==> src/rtl/module_display_mux.sv <==
// Time-multiplexed 7-segment driver: double-buffered frame data, one blank cycle
// after every digit advance, and optional leading-zero suppression.
module module_display_mux #(
    parameter int N_DIGITS = 8
) (
    input  logic                    clk_10Mhz_i,
    input  logic                    reset_i,
    input  logic                    tick_i,
    input  logic [4*N_DIGITS-1:0]   data_i,
    input  logic [N_DIGITS-1:0]     dp_i,
    input  logic                    load_i,
    input  logic                    blank_lz_i,
    output logic [N_DIGITS-1:0]     an_o,
    output logic [6:0]              seg_o,
    output logic                    dp_o,
    output logic                    frame_o
);

    localparam int              IW       = $clog2(N_DIGITS);
    localparam logic [IW-1:0]   LAST_IDX = IW'(N_DIGITS - 1);

    logic [IW-1:0]              idx;
    logic [4*N_DIGITS-1:0]      pend_data;
    logic [N_DIGITS-1:0]        pend_dp;
    logic                       pend_valid;
    logic [4*N_DIGITS-1:0]      disp_data;
    logic [N_DIGITS-1:0]        disp_dp;

    logic                       wrap;
    logic [3:0]                 cur_nib;
    logic                       cur_dp;
    logic [N_DIGITS-1:0]        cur_an;
    logic [N_DIGITS-1:0]        zero_above;
    logic                       cur_suppress;
    logic [6:0]                 cur_seg;

    function automatic logic [6:0] decode(input logic [3:0] nib);
        logic [6:0] s;
        case (nib)
            4'h0: s = 7'h40;
            4'h1: s = 7'h79;
            4'h2: s = 7'h24;
            4'h3: s = 7'h30;
            4'h4: s = 7'h19;
            4'h5: s = 7'h12;
            4'h6: s = 7'h02;
            4'h7: s = 7'h78;
            4'h8: s = 7'h00;
            4'h9: s = 7'h10;
            4'hA: s = 7'h08;
            4'hB: s = 7'h03;
            4'hC: s = 7'h46;
            4'hD: s = 7'h21;
            4'hE: s = 7'h06;
            default: s = 7'h0E;
        endcase
        return s;
    endfunction

    assign wrap = tick_i && (idx == LAST_IDX);

    // zero_above[k] is set when displayed nibbles N_DIGITS-1 down to k are all zero.
    always_comb begin
        zero_above[N_DIGITS-1] = (disp_data[4*(N_DIGITS-1) +: 4] == 4'h0);
        for (int k = N_DIGITS - 2; k >= 0; k--) begin
            zero_above[k] = zero_above[k+1] && (disp_data[4*k +: 4] == 4'h0);
        end
    end

    always_comb begin
        cur_nib      = 4'h0;
        cur_dp       = 1'b0;
        cur_an       = '1;
        cur_suppress = 1'b0;
        for (int k = 0; k < N_DIGITS; k++) begin
            if (idx == IW'(k)) begin
                cur_nib      = disp_data[4*k +: 4];
                cur_dp       = disp_dp[k];
                cur_an[k]    = 1'b0;
                cur_suppress = blank_lz_i && (k != 0) && zero_above[k];
            end
        end
        cur_seg = decode(cur_nib);
    end

    always_ff @(posedge clk_10Mhz_i) begin
        if (reset_i) begin
            idx <= '0;
        end else if (tick_i) begin
            idx <= wrap ? '0 : idx + IW'(1);
        end
    end

    // Pending is read before it is overwritten, so a load on the wrap edge lands
    // in pending while the previous pending contents move to the display.
    always_ff @(posedge clk_10Mhz_i) begin
        if (reset_i) begin
            pend_data  <= '0;
            pend_dp    <= '0;
            pend_valid <= 1'b0;
            disp_data  <= '0;
            disp_dp    <= '0;
        end else begin
            if (wrap && pend_valid) begin
                disp_data  <= pend_data;
                disp_dp    <= pend_dp;
                pend_valid <= 1'b0;
            end
            if (load_i) begin
                pend_data  <= data_i;
                pend_dp    <= dp_i;
                pend_valid <= 1'b1;
            end
        end
    end

    // A tick blanks the next cycle; the new index shows from the cycle after.
    always_ff @(posedge clk_10Mhz_i) begin
        if (reset_i) begin
            an_o    <= '1;
            seg_o   <= 7'h7F;
            dp_o    <= 1'b1;
            frame_o <= 1'b0;
        end else begin
            frame_o <= wrap;
            if (tick_i || cur_suppress) begin
                an_o  <= '1;
                seg_o <= 7'h7F;
                dp_o  <= 1'b1;
            end else begin
                an_o  <= cur_an;
                seg_o <= cur_seg;
                dp_o  <= ~cur_dp;
            end
        end
    end

endmodule

==> config.mk <==
export PLATFORM = ihp-sg13g2
export DESIGN_NAME = module_display_mux
export DESIGN_NICKNAME = d
export VERILOG_FILES = /design/src/rtl/module_display_mux.sv
export SDC_FILE = /design/constraint.sdc
export NUM_CORES = 1
export LEC_CHECK = 0
export ABC_AREA = 1
export BUFFER_PORTS_ARGS = -buffer_cell sg13g2_buf_2
export CAP_MARGIN = 30
export CORE_AREA = 18 18 144 147
export CTS_CLUSTER_SIZE = 7
export DETAILED_ROUTE_END_ITERATION = 8
export DIE_AREA = 0 0 162 165
export GPL_ROUTABILITY_DRIVEN = 0
export PLACE_DENSITY = 0.88
export SYNTH_ARGS = -nofsm -noshare
export SYNTH_HDL_FRONTEND = slang
export SYNTH_SLANG_ARGS = --single-unit
export TNS_END_PERCENT = 100
==> constraint.sdc <==
create_clock -name clk_10Mhz_i -period 2.2 [get_ports clk_10Mhz_i]
set_clock_uncertainty 0.2 [all_clocks]
set_input_delay 0.55 -clock clk_10Mhz_i [delete_from_list [all_inputs] [get_ports clk_10Mhz_i]]
set_output_delay 0.55 -clock clk_10Mhz_i [all_outputs]
set_load 0.01 [all_outputs]
== After elaboration in Yosys (flattened, before gate mapping) ==
Memory sizes are Yosys's and may differ from the RTL's. A register that Yosys moved wholly into a read port is not among the register bits.
Cells that the tools add are included.

* Register bits: 94
* Bits in latches: 0
* RAM bits: 0
* Bits in read-only memories: 112
* Input bits: 45
* Output and inout port bits: 17
* Logic and storage cells: 79
* Memories kept: 1

* $add $sub $neg: 1
* Multipliers: 0
* Div/mod/pow operators: 0
* Magnitude comparators: 0
* Equality and inequality tests: 7
* Shift-type cells: 0
* Multiplexer cells: 34
* Bitwise logic cells: 1
* Reduce and logical (&&, ||, !) cells: 26

{| class="wikitable"
|+ Memories
! memory !! depth !! bits a word !! read ports !! clocked after Yosys merged registers in !! write ports !! RTL line !! source
|-
| (no name shown) || 16 || 7 || 1 || 1 || 0 || 39 || <nowiki>case (nib)</nowiki>
|}

{| class="wikitable"
|+ Operator list
! kind !! count
|-
| two-way mux 4 bit || 8
|-
| zero test 4 bit || 7
|-
| two-way mux 1 bit || 25
|-
| logical AND 1 bit || 15
|-
| equality test 3 bit, second input constant || 4
|-
| equality test 3 x 2 -> 1 bit, second input constant || 2
|-
| adder 3 x 1 -> 3 bit, second input constant || 1
|-
| equality test 3 x 1 -> 1 bit, second input constant || 1
|-
| zero test 3 bit || 1
|-
| two-way mux 3 bit || 1
|-
| nonzero test 2 bit || 1
|-
| OR reduction 2 bit || 1
|-
| logical OR 1 bit || 1
|-
| NOT 1 bit || 1
|}

== Longest topological paths before layout ==
Gate-level depths: netlist (run 1).

* Depth in word-level cells: 17
* Depth in mapped cells: 16
* Depth with buffers taken out: 15

== Worst setup path before layout (run 1) ==
Ideal clock, no wire load.

* Path type: input-to-reg
* Start: input port reset_i
* End: register an_o[6]
* Setup time: 127 ps
* Arrival: 1,111 ps
* Data required time: 1,873 ps
* Path slack: 762 ps
* Stages on the path: 4
* Buffers on the path: 2
* Cells stage by stage: buf_1 -> nor3_2 -> buf_1 -> nand3_1

* Longest elaborated chain between the ends: 1

{| class="wikitable"
|+ Ends and longest elaborated chain
! what !! RTL line !! source
|-
| start, declared || 7 || <nowiki>input logic reset_i,</nowiki>
|-
| OR reduction 2 bit (no source line) || n/a ||
|-
| end signal, assigned || 131 || <nowiki>an_o <= cur_an;</nowiki>
|-
| end, declared || 13 || <nowiki>output logic [N_DIGITS-1:0] an_o,</nowiki>
|}

Every way passes these cells.
A chain may end at the register's enable or synchronous reset.

== Worst setup path in the final report (run 1) ==
* Start: register idx[0]
* End: register disp_data[12]

* Longest elaborated chain between the ends: 3

{| class="wikitable"
|+ Ends and longest elaborated chain
! what !! RTL line !! source
|-
| start, declared || 22 || <nowiki>logic [IW-1:0] idx;</nowiki>
|-
| start signal, assigned || 90 || <nowiki>idx <= wrap ? '0 : idx + IW'(1);</nowiki>
|-
| equality test 3 bit || 60 || <nowiki>assign wrap = tick_i && (idx == LAST_IDX);</nowiki>
|-
| logical AND 1 bit || 60 ||
|-
| logical AND 1 bit || 104 || <nowiki>if (wrap && pend_valid) begin</nowiki>
|-
| end signal, assigned || 105 || <nowiki>disp_data <= pend_data;</nowiki>
|-
| end, declared || 26 || <nowiki>logic [4*N_DIGITS-1:0] disp_data;</nowiki>
|}

Every way passes these cells.

==> summary.md, run 1 <==
| Metric | Value |
|---|---|
| Power Dens Cells | 360 nW/um2 |
| DR pass1 iterations | 4 |
| XOR/XNOR share of the synthesized area | 0% |
| Layout cell share with drive strength beyond 1 | 15.2% |
| Total congestion overflow | 0 |
| Setup TNS | 0 ns |
| Drt first-iter violations | 265 |
| Max Fanout on Critical Path | 8 |
| CTS clk-pin slew, worst paths | 0.04 ns |
| NetSw | 587 uW |
| Fmax | 0.554 GHz |
| Clock Power Share | 27.1% |
| IO Pins | 62 |
| Fin crit share | 82.0% |
| Num rows | 33 |
| Share of the synthesized area in compound gates (AO/OA/AOI/OAI) | 19.3% |
| Worst hold path cell count | 2 |
| Data required, critical path | 2.22 ns |
| Routed vias/inst | 5.42 |
| Critical path type | reg -> reg |
| Pint | 3140 uW |
| Area grow syn2layout | 22.2% |
| Flops & latches, synth | 101 |
| Chip height | 165 um |
| Worst EP arrival | 1.82 ns |
| CTS max path bufs | 2 |
| Clock Sink Count | 101 |
| Die ar. | 26700 um2 |
| Total track usage | 8.09% |
| RSZ-0062 raised after global routing | no |
| Root buf cell | buf_4 |
| Max-fanout violation count | 1 |
| Slew HR | 88.4% |
| Library cells used by synthesis | 21 |
| WL/cell | 20.5 um |
| # diodes | 0 |
| Sequential-to-total area share from yosys stat | 58.4% |
| Hold buffers post-CTS | 0 |
| Count of final hold-check violations | 0 |
| Failing checks | fanout limit |
| CORE AREA | 15700 um2 |
| Via count | 4015 |
| Post-layout min period | 1.80 ns |
| Number of global-route vias before repair | 4086 |
| Tap cell count | 0 |
| Largest net degree at the start of global routing | 17 |
| CTS tree | built |
| DP HPWL | 12.0 mm |
| Initial antenna violation count | 0 |
| DRT antenna net count | 0 |
| CTS resizes | 0 |
| Crit start category | register |
| Mux share of post-synthesis cell area | 0% |
| Cells after synthesis | 533 |
| Die Wd | 162 um |
| Synth warnings | 1 |
| Finish-stage setup viols | 0 |
| Port bufs | 61 |
| DRC violation count after routing | 0 |
| Sw frac | 15.7% |
| Peak supply drop | 9370 uV |
| Global-route wire length before repair | 24.9 mm |
| Starting Density | 54.0% |
| DR WL Metal3 | 5.95 mm |
| Metal2 Wirelength | 8.45 mm |
| Most frequent cells in the layout | 105 x inv_1, 101 x dfrbpq_1, 101 x tiehi |
| Simple-gate area share of the yosys netlist | 13.1% |
| Fin. max-slew vios | 0 |
| Commonest non-fill, non-tap cell in the layout | inv_1 |
| Comb power frac | 4.8% |
| Worst Max-Slew Pin Slew | 0.292 ns |
| Max Cap Viol | 0 |
| Outcome | finished, violations left |
| Power, Total | 3730 uW |
| Sequential group share of total power | 68.1% |
| Leak Pwr | 0.392 uW |
| Metal4 wire length | 827 um |
| Drt total wl | 15.2 mm |
| Synth Cell Area | 8470 um2 |
| Combinational family with the most area after synthesis | compound AO/OA/AOI/OAI gates |
| Type of the worst min-delay path | reg -> reg |
| TritonCTS Buffers | 17 |
| Layout net count | 777 |
| Fillers | 756 |
| Crit end category | register |
| Worst r2r path cells | 9 |
| CTS H-tree depth | 4 |
| Clock latency on the worst-skew pair | 0.34 ns |
| Synth Area per Inst | 15.9 um2 |
| # Post-CTS Setup Buffers | 0 |
-- Yosys cell counts, drive strengths merged --
| library cell | number | area share (%) |
|---|---|---|
| dfrbpq | 101 | 58 |
| inv | 98 | 6.4 |
| a21oi | 85 | 9.1 |
| o21ai | 84 | 9.0 |
| nand2 | 51 | 5.0 |
| nor2 | 32 | 3.0 |
| buf | 29 | 2.7 |
| nand3 | 22 | 2.4 |
| nor3 | 10 | 1.4 |
| a22oi | 9 | 1.2 |
| nand4 | 4 | 0.51 |
| nor4 | 4 | 0.51 |
| nor2b | 3 | 0.32 |
| tiehi | 1 | 0.086 |
-- through the flow --
stage | cell area (um2) | hold WS (ns) | instances | worst slack (ns) | utilization (%)
2_1_floorplan | 9190 | 0.0661 | 633 | 0.762 | -
4_1_cts | 10300 | 0.0958 | 741 | 0.416 | 66.0
3_5_place_dp | 9900 | 0.0854 | 713 | 0.409 | 63.1
5_1_grt | 10300 | 0.111 | 741 | 0.221 | 66.0
3_3_place_gp | 9900 | 0.0781 | 713 | 0.491 | 63.1
6_report | 10300 | 0.0930 | 741 | 0.396 | 66.0
-- metal layers --
| metal | track usage, % | up-vias | share of wire [%] |
|---|---|---|---|
| Metal4 | 0.278 | 0 | 5.4 |
| Metal5 | 0 | - | 0 |
| Metal1 | - | 2127 | - |
| Metal2 | 21.9 | 1764 | 55 |
| Metal3 | 11.5 | 124 | 39 |
-- kinds of logic (layout without fill, tap and decap cells) --
group | count (synthesis) | count (layout)
AOI/OAI and AO/OA | 178 | 178
buffers and inverters | 127 | 235
and+or+nand+nor | 126 | 126
DFF | 101 | 101
other | 1 | 101
-- worst paths after layout --
kind / from / end / slack (ns)
worst min-delay path: disp_dp[6] / disp_dp[6] / 0.09
worst max register to register: idx[0] / disp_data[12] / 0.40
worst min register to register: disp_dp[6] / disp_dp[6] / 0.09
worst max-delay path: idx[0] / disp_data[12] / 0.40
-- sequential cells by signal (all words and copies together), names as in the netlist, 3 cells and up --
| name | cells |
|---|---|
| disp_data | 32 |
| pend_data | 32 |
| an_o | 8 |
| disp_dp | 8 |
| pend_dp | 8 |
| seg_o | 7 |
| idx | 3 |
-- area by class of cell --
type | instances | area (um2) | share of cell area [%]
tie | 101 | 733 | 7.08
timing repair buffer | 109 | 929 | 8.98
clock inverter | 11 | 59.9 | 0.579
multi-input combinational | 304 | 2740 | 26.5
inverter | 98 | 544 | 5.26
clock buffer | 17 | 392 | 3.79
sequential | 101 | 4950 | 47.8
-- critical path, cell delays in order (launching register included) --
cell and delay (ns):
dfrbpq_1 0.30, nand2_2 0.12, nor2_2 0.19, inv_1 0.08
nor2_1 0.11, nand2_1 0.20, buf_4 0.15, buf_1 0.15
o21ai_1 0.13, a21oi_1 0.05
-- power groups by stage --
stage | combinational [uW] | sequential [uW] | clock, uW
final | 179 | 2540 | 1010
after global routing | 204 | 2540 | 1110
after CTS | 175 | 2540 | 1040
after detailed placement | 173 | 2570 | 0
after global placement | 166 | 2570 | 0
after floorplan | 107 | 2560 | 0
No activity file was read; power rests on OpenSTA's default activity.
==> run 2, diff against run 1 <==
==> constraint.sdc (replaced) <==
create_clock -name clk_10Mhz_i -period 1.7 [get_ports clk_10Mhz_i]
set_clock_uncertainty 0.2 [all_clocks]
set_input_delay 0.425 -clock clk_10Mhz_i [delete_from_list [all_inputs] [get_ports clk_10Mhz_i]]
set_output_delay 0.425 -clock clk_10Mhz_i [all_outputs]
set_load 0.01 [all_outputs]
==> summary.md, run 2 (same netlist as run 1, synthesis figures left out) <==
| Metric | Value |
|---|---|
| Regs by FF count | disp_data (32), pend_data (32) |
| Finish-stage setup viols | 0 (unchanged) |
| Fillers | 754 (-0.26%) |
| Multi-input combinational cell area | 2740 um2 (unchanged) |
| Drt total wl | 15.8 mm (+4.0%) |
| Most frequent cells in the layout | 104 x inv_1, 101 x tiehi, 98 x dfrbpq_1 |
| DRC violation count after routing | 0 (unchanged) |
| Tap cell count | 0 (unchanged) |
| Starting Density | 54.0% (unchanged) |
| Fin. max-slew vios | 0 (unchanged) |
| Setup TNS | 0 ns (unchanged) |
| Hold buffers post-CTS | 0 (unchanged) |
| Die ar. | 26700 um2 (unchanged) |
| Worst Max-Slew Pin Slew | 0.207 ns (-0.0846 ns) |
| Chip height | 165 um (unchanged) |
| DP HPWL | 12.3 mm (+2.6%) |
| Peak supply drop | 8350 uV (-11%) |
| Outcome | finished, violations left |
| Layout net count | 796 (+2.4%) |
| TritonCTS Buffers | 17 (unchanged) |
| Power Dens Cells | 460 nW/um2 (+28%) |
| Max Cap Viol | 0 (unchanged) |
| Critical path type | reg -> reg |
| Number of global-route vias before repair | 4058 (-0.69%) |
| Total congestion overflow | 0 (unchanged) |
| DR pass1 iterations | 5 (+1) |
| Crit end category | register |
| Fin crit share | 95.0% (+13 points) |
| Via count | 4174 (+4.0%) |
| # diodes | 0 (unchanged) |
| Area of placed instances | 9990 um2 (+0.95%) |
| Leak Pwr | 0.383 uW (-2.1%) |
| CTS clk-pin slew, worst paths | 0.04 ns (about the same) |
| Pre-CTS setup slack | 0.0147 ns (-0.394 ns) |
| Data required, critical path | 1.73 ns (-0.49 ns) |
| Max Fanout on Critical Path | 8 (unchanged) |
| Hold slack | 0.0459 ns (-0.0472 ns) |
| Root buf cell | buf_4 |
| Port bufs | 61 (unchanged) |
| Total track usage | 8.16% (+0.067 points) |
| Count of final hold-check violations | 0 (unchanged) |
| Clock Sink Count | 101 (unchanged) |
| IO Pins | 62 (unchanged) |
| Commonest non-fill, non-tap cell in the layout | inv_1 |
| DRT antenna net count | 0 (unchanged) |
| Final Cell Area | 10500 um2 (+1.8%) |
| Failing checks | fanout limit |
| CTS tree | built |
| Post-layout min period | 1.61 ns (-0.190 ns) |
| CORE AREA | 15700 um2 (unchanged) |
| Num rows | 33 (unchanged) |
| WL/cell | 20.8 um (+1.4%) |
| Max-fanout violation count | 1 (unchanged) |
| Power, Total | 4850 uW (+30%) |
| CTS max path bufs | 2 (unchanged) |
| CTS H-tree depth | 4 (unchanged) |
| Largest net degree at the start of global routing | 17 (unchanged) |
| Clock latency on the worst-skew pair | 0.35 ns (about the same) |
| Die Wd | 162 um (unchanged) |
| Final setup margin | 0.0858 ns (-0.310 ns) |
| Layout cell share with drive strength beyond 1 | 15.9% (+0.67 points) |
| Slew HR | 91.7% (+3.4 points) |
| Initial antenna violation count | 0 (unchanged) |
| Global-route wire length before repair | 25.0 mm (+0.46%) |
| Fmax | 0.620 GHz (+12%) |
| Type of the worst min-delay path | in -> reg |
| Worst EP arrival | 1.64 ns (-0.18 ns) |
| FF+latch area | 4950 um2 (+0.11%) |
| Drt first-iter violations | 296 (+12%) |
| Area grow syn2layout | 24.5% |
| Routed vias/inst | 5.49 (+1.4%) |
| Crit start category | register |
[run 2: changes by cell type in the layout (fill, tap and decap cells not counted)]
cell / change
dfrbpq_1: -3
buf_1: +15
buf_4: -1
buf_8: +3
inv_1: -1
inv_2: +1
buf_2: +2
dfrbpq_2: +3
[run 2: what timing repair did]
item                                    in CTS  in global routing
gates resized for setup                      0                  5
setup buffers                                0                 12
hold endpoints to repair                     0                  0
endpoints found under the setup margin       0                 53
[run 2: layout make-up]
class	instances	area share [%]
clock inverters	11	0.568
inverters	98	5.18
multi-input cells	304	26.0
clock buffers	17	3.72
flip-flops and latches	101	47.0
repair buffers	128	10.6
tie cells	101	6.95
[run 2: layer usage]
layer | up-vias | wire length, um | GRT usage (%)
Metal2 | 1823 | 8570 | 22.0
Metal3 | 179 | 6180 | 11.6
Metal1 | 2170 | - | -
Metal5 | - | 34 | 0
Metal4 | 2 | 1050 | 0.417
[run 2: worst max-delay path: stages, from the launching register on]
cell and delay (ns):
dfrbpq_2 0.25, nand2_2 0.10, nor2_2 0.11, inv_1 0.08, nor2_1 0.12, nand2_1 0.12
buf_1 0.17, buf_1 0.14, o21ai_1 0.14, a21oi_1 0.05
[run 2: path summary, 6_finish.rpt]
kind / start / endpoint / slack (ns) / cells past startpoint
max reg2reg: idx[0] / disp_data[22] / 0.09 / 9
max: idx[0] / disp_data[22] / 0.09 / 9
min reg2reg: disp_dp[5] / disp_dp[5] / 0.10 / 2
min: data_i[5] / pend_data[5] / 0.05 / 3
[run 2: stage by stage]
stage / instances / utilization (%)
2_1_floorplan: 633 / -
3_3_place_gp: 720 / 63.7
3_5_place_dp: 720 / 63.7
4_1_cts: 748 / 66.6
5_1_grt: 760 / 67.2
6_report: 760 / 67.2
[run 2: where the power goes]
group	internal (uW)	total, uW	switching (uW)
Clock	731	1310	581
Sequential	3260	3290	33.0
Combinational	93.3	247	153
==> run 3, diff against run 2 <==
--- a/config.mk
+++ b/config.mk
@@ -14,6 +14,7 @@
 export DIE_AREA = 0 0 162 165
 export GPL_ROUTABILITY_DRIVEN = 0
 export PLACE_DENSITY = 0.88
+export SETUP_SLACK_MARGIN = 0.2
 export SYNTH_ARGS = -nofsm -noshare
 export SYNTH_HDL_FRONTEND = slang
 export SYNTH_SLANG_ARGS = --single-unit
==> summary.md, run 3 (same netlist as run 1, synthesis figures left out) <==
| Metric | Value |
|---|---|
| Commonest non-fill, non-tap cell in the layout | inv_1 |
| Die Wd | 162 um (unchanged) |
| DRT antenna net count | 0 (unchanged) |
| DRC violation count after routing | 0 (unchanged) |
| CTS tree | built |
| CTS H-tree depth | 4 (unchanged) |
| Final setup margin | 0.0840 ns (-0.00175 ns) |
| Starting Density | 54.0% (unchanged) |
| Area grow syn2layout | 26.9% |
| Worst r2r path cells | 16 (+7) |
| Fmax | 0.619 GHz (-0.11%) |
| Layout cell share with drive strength beyond 1 | 18.8% (+2.9 points) |
| Hold_sp | data_i[5] |
| Fin. max-slew vios | 0 (unchanged) |
| IO Pins | 62 (unchanged) |
| Num rows | 33 (unchanged) |
| Regs by FF count | disp_data (32), pend_data (32) |
| Type of the worst min-delay path | in -> reg |
| Data required, critical path | 1.71 ns (-0.02 ns) |
| Critical path origin | idx[0] |
| Area of placed instances | 9990 um2 (unchanged) |
| Total track usage | 8.40% (+0.24 points) |
| Failing checks | fanout limit |
| Leak Pwr | 0.380 uW (-0.90%) |
| Top sig layer | Metal5 |
| Fin crit share | 95.1% (+0.10 points) |
| Worst Max-Slew Pin Slew | 0.198 ns (-0.00860 ns) |
| Port bufs | 61 (unchanged) |
| RSZ-0062 raised after global routing | yes |
| Worst reg2reg path endpoint | an_o[0] |
| # diodes | 0 (unchanged) |
| Flop2flop setup slack | 0.08 ns (about the same) |
| CTS clk-pin slew, worst paths | 0.04 ns (about the same) |
| Layout net count | 811 (+1.9%) |
| Finish-stage setup viols | 0 (unchanged) |
| CTS max path bufs | 2 (unchanged) |
| Crit end category | register |
| Drt first-iter violations | 336 (+14%) |
| Via count | 4346 (+4.1%) |
| Max-fanout violation count | 1 (unchanged) |
| Metal2 Wirelength | 9.14 mm (+6.6%) |
| DR WL Metal3 | 6.40 mm (+3.6%) |
| Number of global-route vias before repair | 4168 (+2.7%) |
| Worst EP arrival | 1.63 ns (about the same) |
| Root buf cell | buf_4 |
| Routed vias/inst | 5.61 (+2.1%) |
| Crit start category | register |
| Peak supply drop | 7250 uV (-13%) |
| Clock Sink Count | 101 (unchanged) |
| Slew HR | 92.1% (+0.34 points) |
| Worst hold path cell count | 3 (unchanged) |
| Tap cell count | 0 (unchanged) |
| RR Startpoint | idx[0] |
| Worst Hold End | pend_data[5] |
| Power Dens Cells | 453 nW/um2 (-1.5%) |
| DP HPWL | 12.3 mm (unchanged) |
| Post-layout min period | 1.62 ns (+0.00175 ns) |
| Max Cap Viol | 0 (unchanged) |
| Most frequent cells in the layout | 102 x inv_1, 101 x tiehi, 98 x dfrbpq_1 |
| Max Fanout on Critical Path | 8 (unchanged) |
| WL/cell | 21.9 um (+5.2%) |
| Hold buffers post-CTS | 0 (unchanged) |
| Total congestion overflow | 0 (unchanged) |
| Initial antenna violation count | 0 (unchanged) |
| Setup TNS | 0 ns (unchanged) |
| Metal4 wire length | 1.41 mm (+33%) |
| Power, Total | 4860 uW (+0.38%) |
| Drt total wl | 17.0 mm (+7.3%) |
| DR pass1 iterations | 4 (-1) |
| Count of final hold-check violations | 0 (unchanged) |
| Final Cell Area | 10700 um2 (+1.9%) |
| TritonCTS Buffers | 17 (unchanged) |
| Fillers | 716 (-5.0%) |
| Outcome | finished, violations left |
| Global-route wire length before repair | 25.7 mm (+2.9%) |
| Largest net degree at the start of global routing | 17 (unchanged) |
| Critical path type | reg -> reg |
| CORE AREA | 15700 um2 (unchanged) |
| Clock latency on the worst-skew pair | 0.34 ns (about the same) |
| Chip height | 165 um (unchanged) |
| Die ar. | 26700 um2 (unchanged) |
| Pre-CTS setup slack | 0.0147 ns (unchanged) |
-- run 3: cell count changes in the layout (fill, tap and decap cells not counted), moves of 4 or more --
| cell | before | now |
|---|---|---|
| buf_1 | 57 | 61 |
| buf_2 | 66 | 74 |
| nand2_1 | 37 | 31 |
| nand2_2 | 14 | 20 |
| nor2_1 | 25 | 20 |
| nor2_2 | 7 | 12 |
-- run 3: routing by layer --
metal | up-vias | track usage, %
Metal1 | 2204 | -
Metal2 | 1919 | 22.4
Metal3 | 216 | 11.9
Metal4 | 7 | 0.833
Metal5 | - | 0
-- run 3: final cells by class --
type                    instances  area (um2)  area share, %
repair buffers                143        1270           11.8
inverters                      98         553           5.15
tie cells                     101         733           6.82
clock inverters                11        59.9          0.557
clock buffers                  17         392           3.65
multi-input cells             304        2790           25.9
flip-flops and latches        101        4950           46.1
-- run 3: repair_timing --
item / CTS / global route
setup buffers: 17 / 10
setup endpoints to repair: 56 / 55
gates resized for setup: 11 / 20
pin swaps: 14 / 8
endpoints found under the hold margin: 0 / 0
cloned: 0 / 0
-- run 3: worst max-delay path by stage --
stage and endpoint:
6_report an_o[0], 5_1_grt seg_o[6], 4_1_cts seg_o[5], 3_5_place_dp seg_o[3], 3_3_place_gp seg_o[6], 2_1_floorplan an_o[6]
-- run 3: per-stage QoR --
stage,cells,util (%),hold slack (ns)
after floorplan,633,-,0.0661
after global placement,720,63.7,0.0768
after detailed placement,720,63.7,0.0852
after CTS,765,67.6,0.0309
after global routing,775,68.5,0.0149
final,775,68.5,0.0477
-- run 3: where the power goes --
group,total [uW],internal (uW),switching [uW]
combinational,264,103,161
sequential,3290,3260,33.3
clock,1310,731,582
total,4860,4090,776
-- run 3: worst max-delay path, stage by stage, from the launching register on --
cell,delay (ns)
dfrbpq_2,0.24
inv_4,0.04
nor3_2,0.16
buf_1,0.13
nand2_2,0.06
nand2_2,0.04
nand2_2,0.04
nand2_2,0.04
nand2_2,0.05
nand2_2,0.04
nand2_2,0.05
nand2_2,0.04
nand2_2,0.05
nand2_2,0.04
nand2_2,0.07
buf_4,0.11
nand3_1,0.06
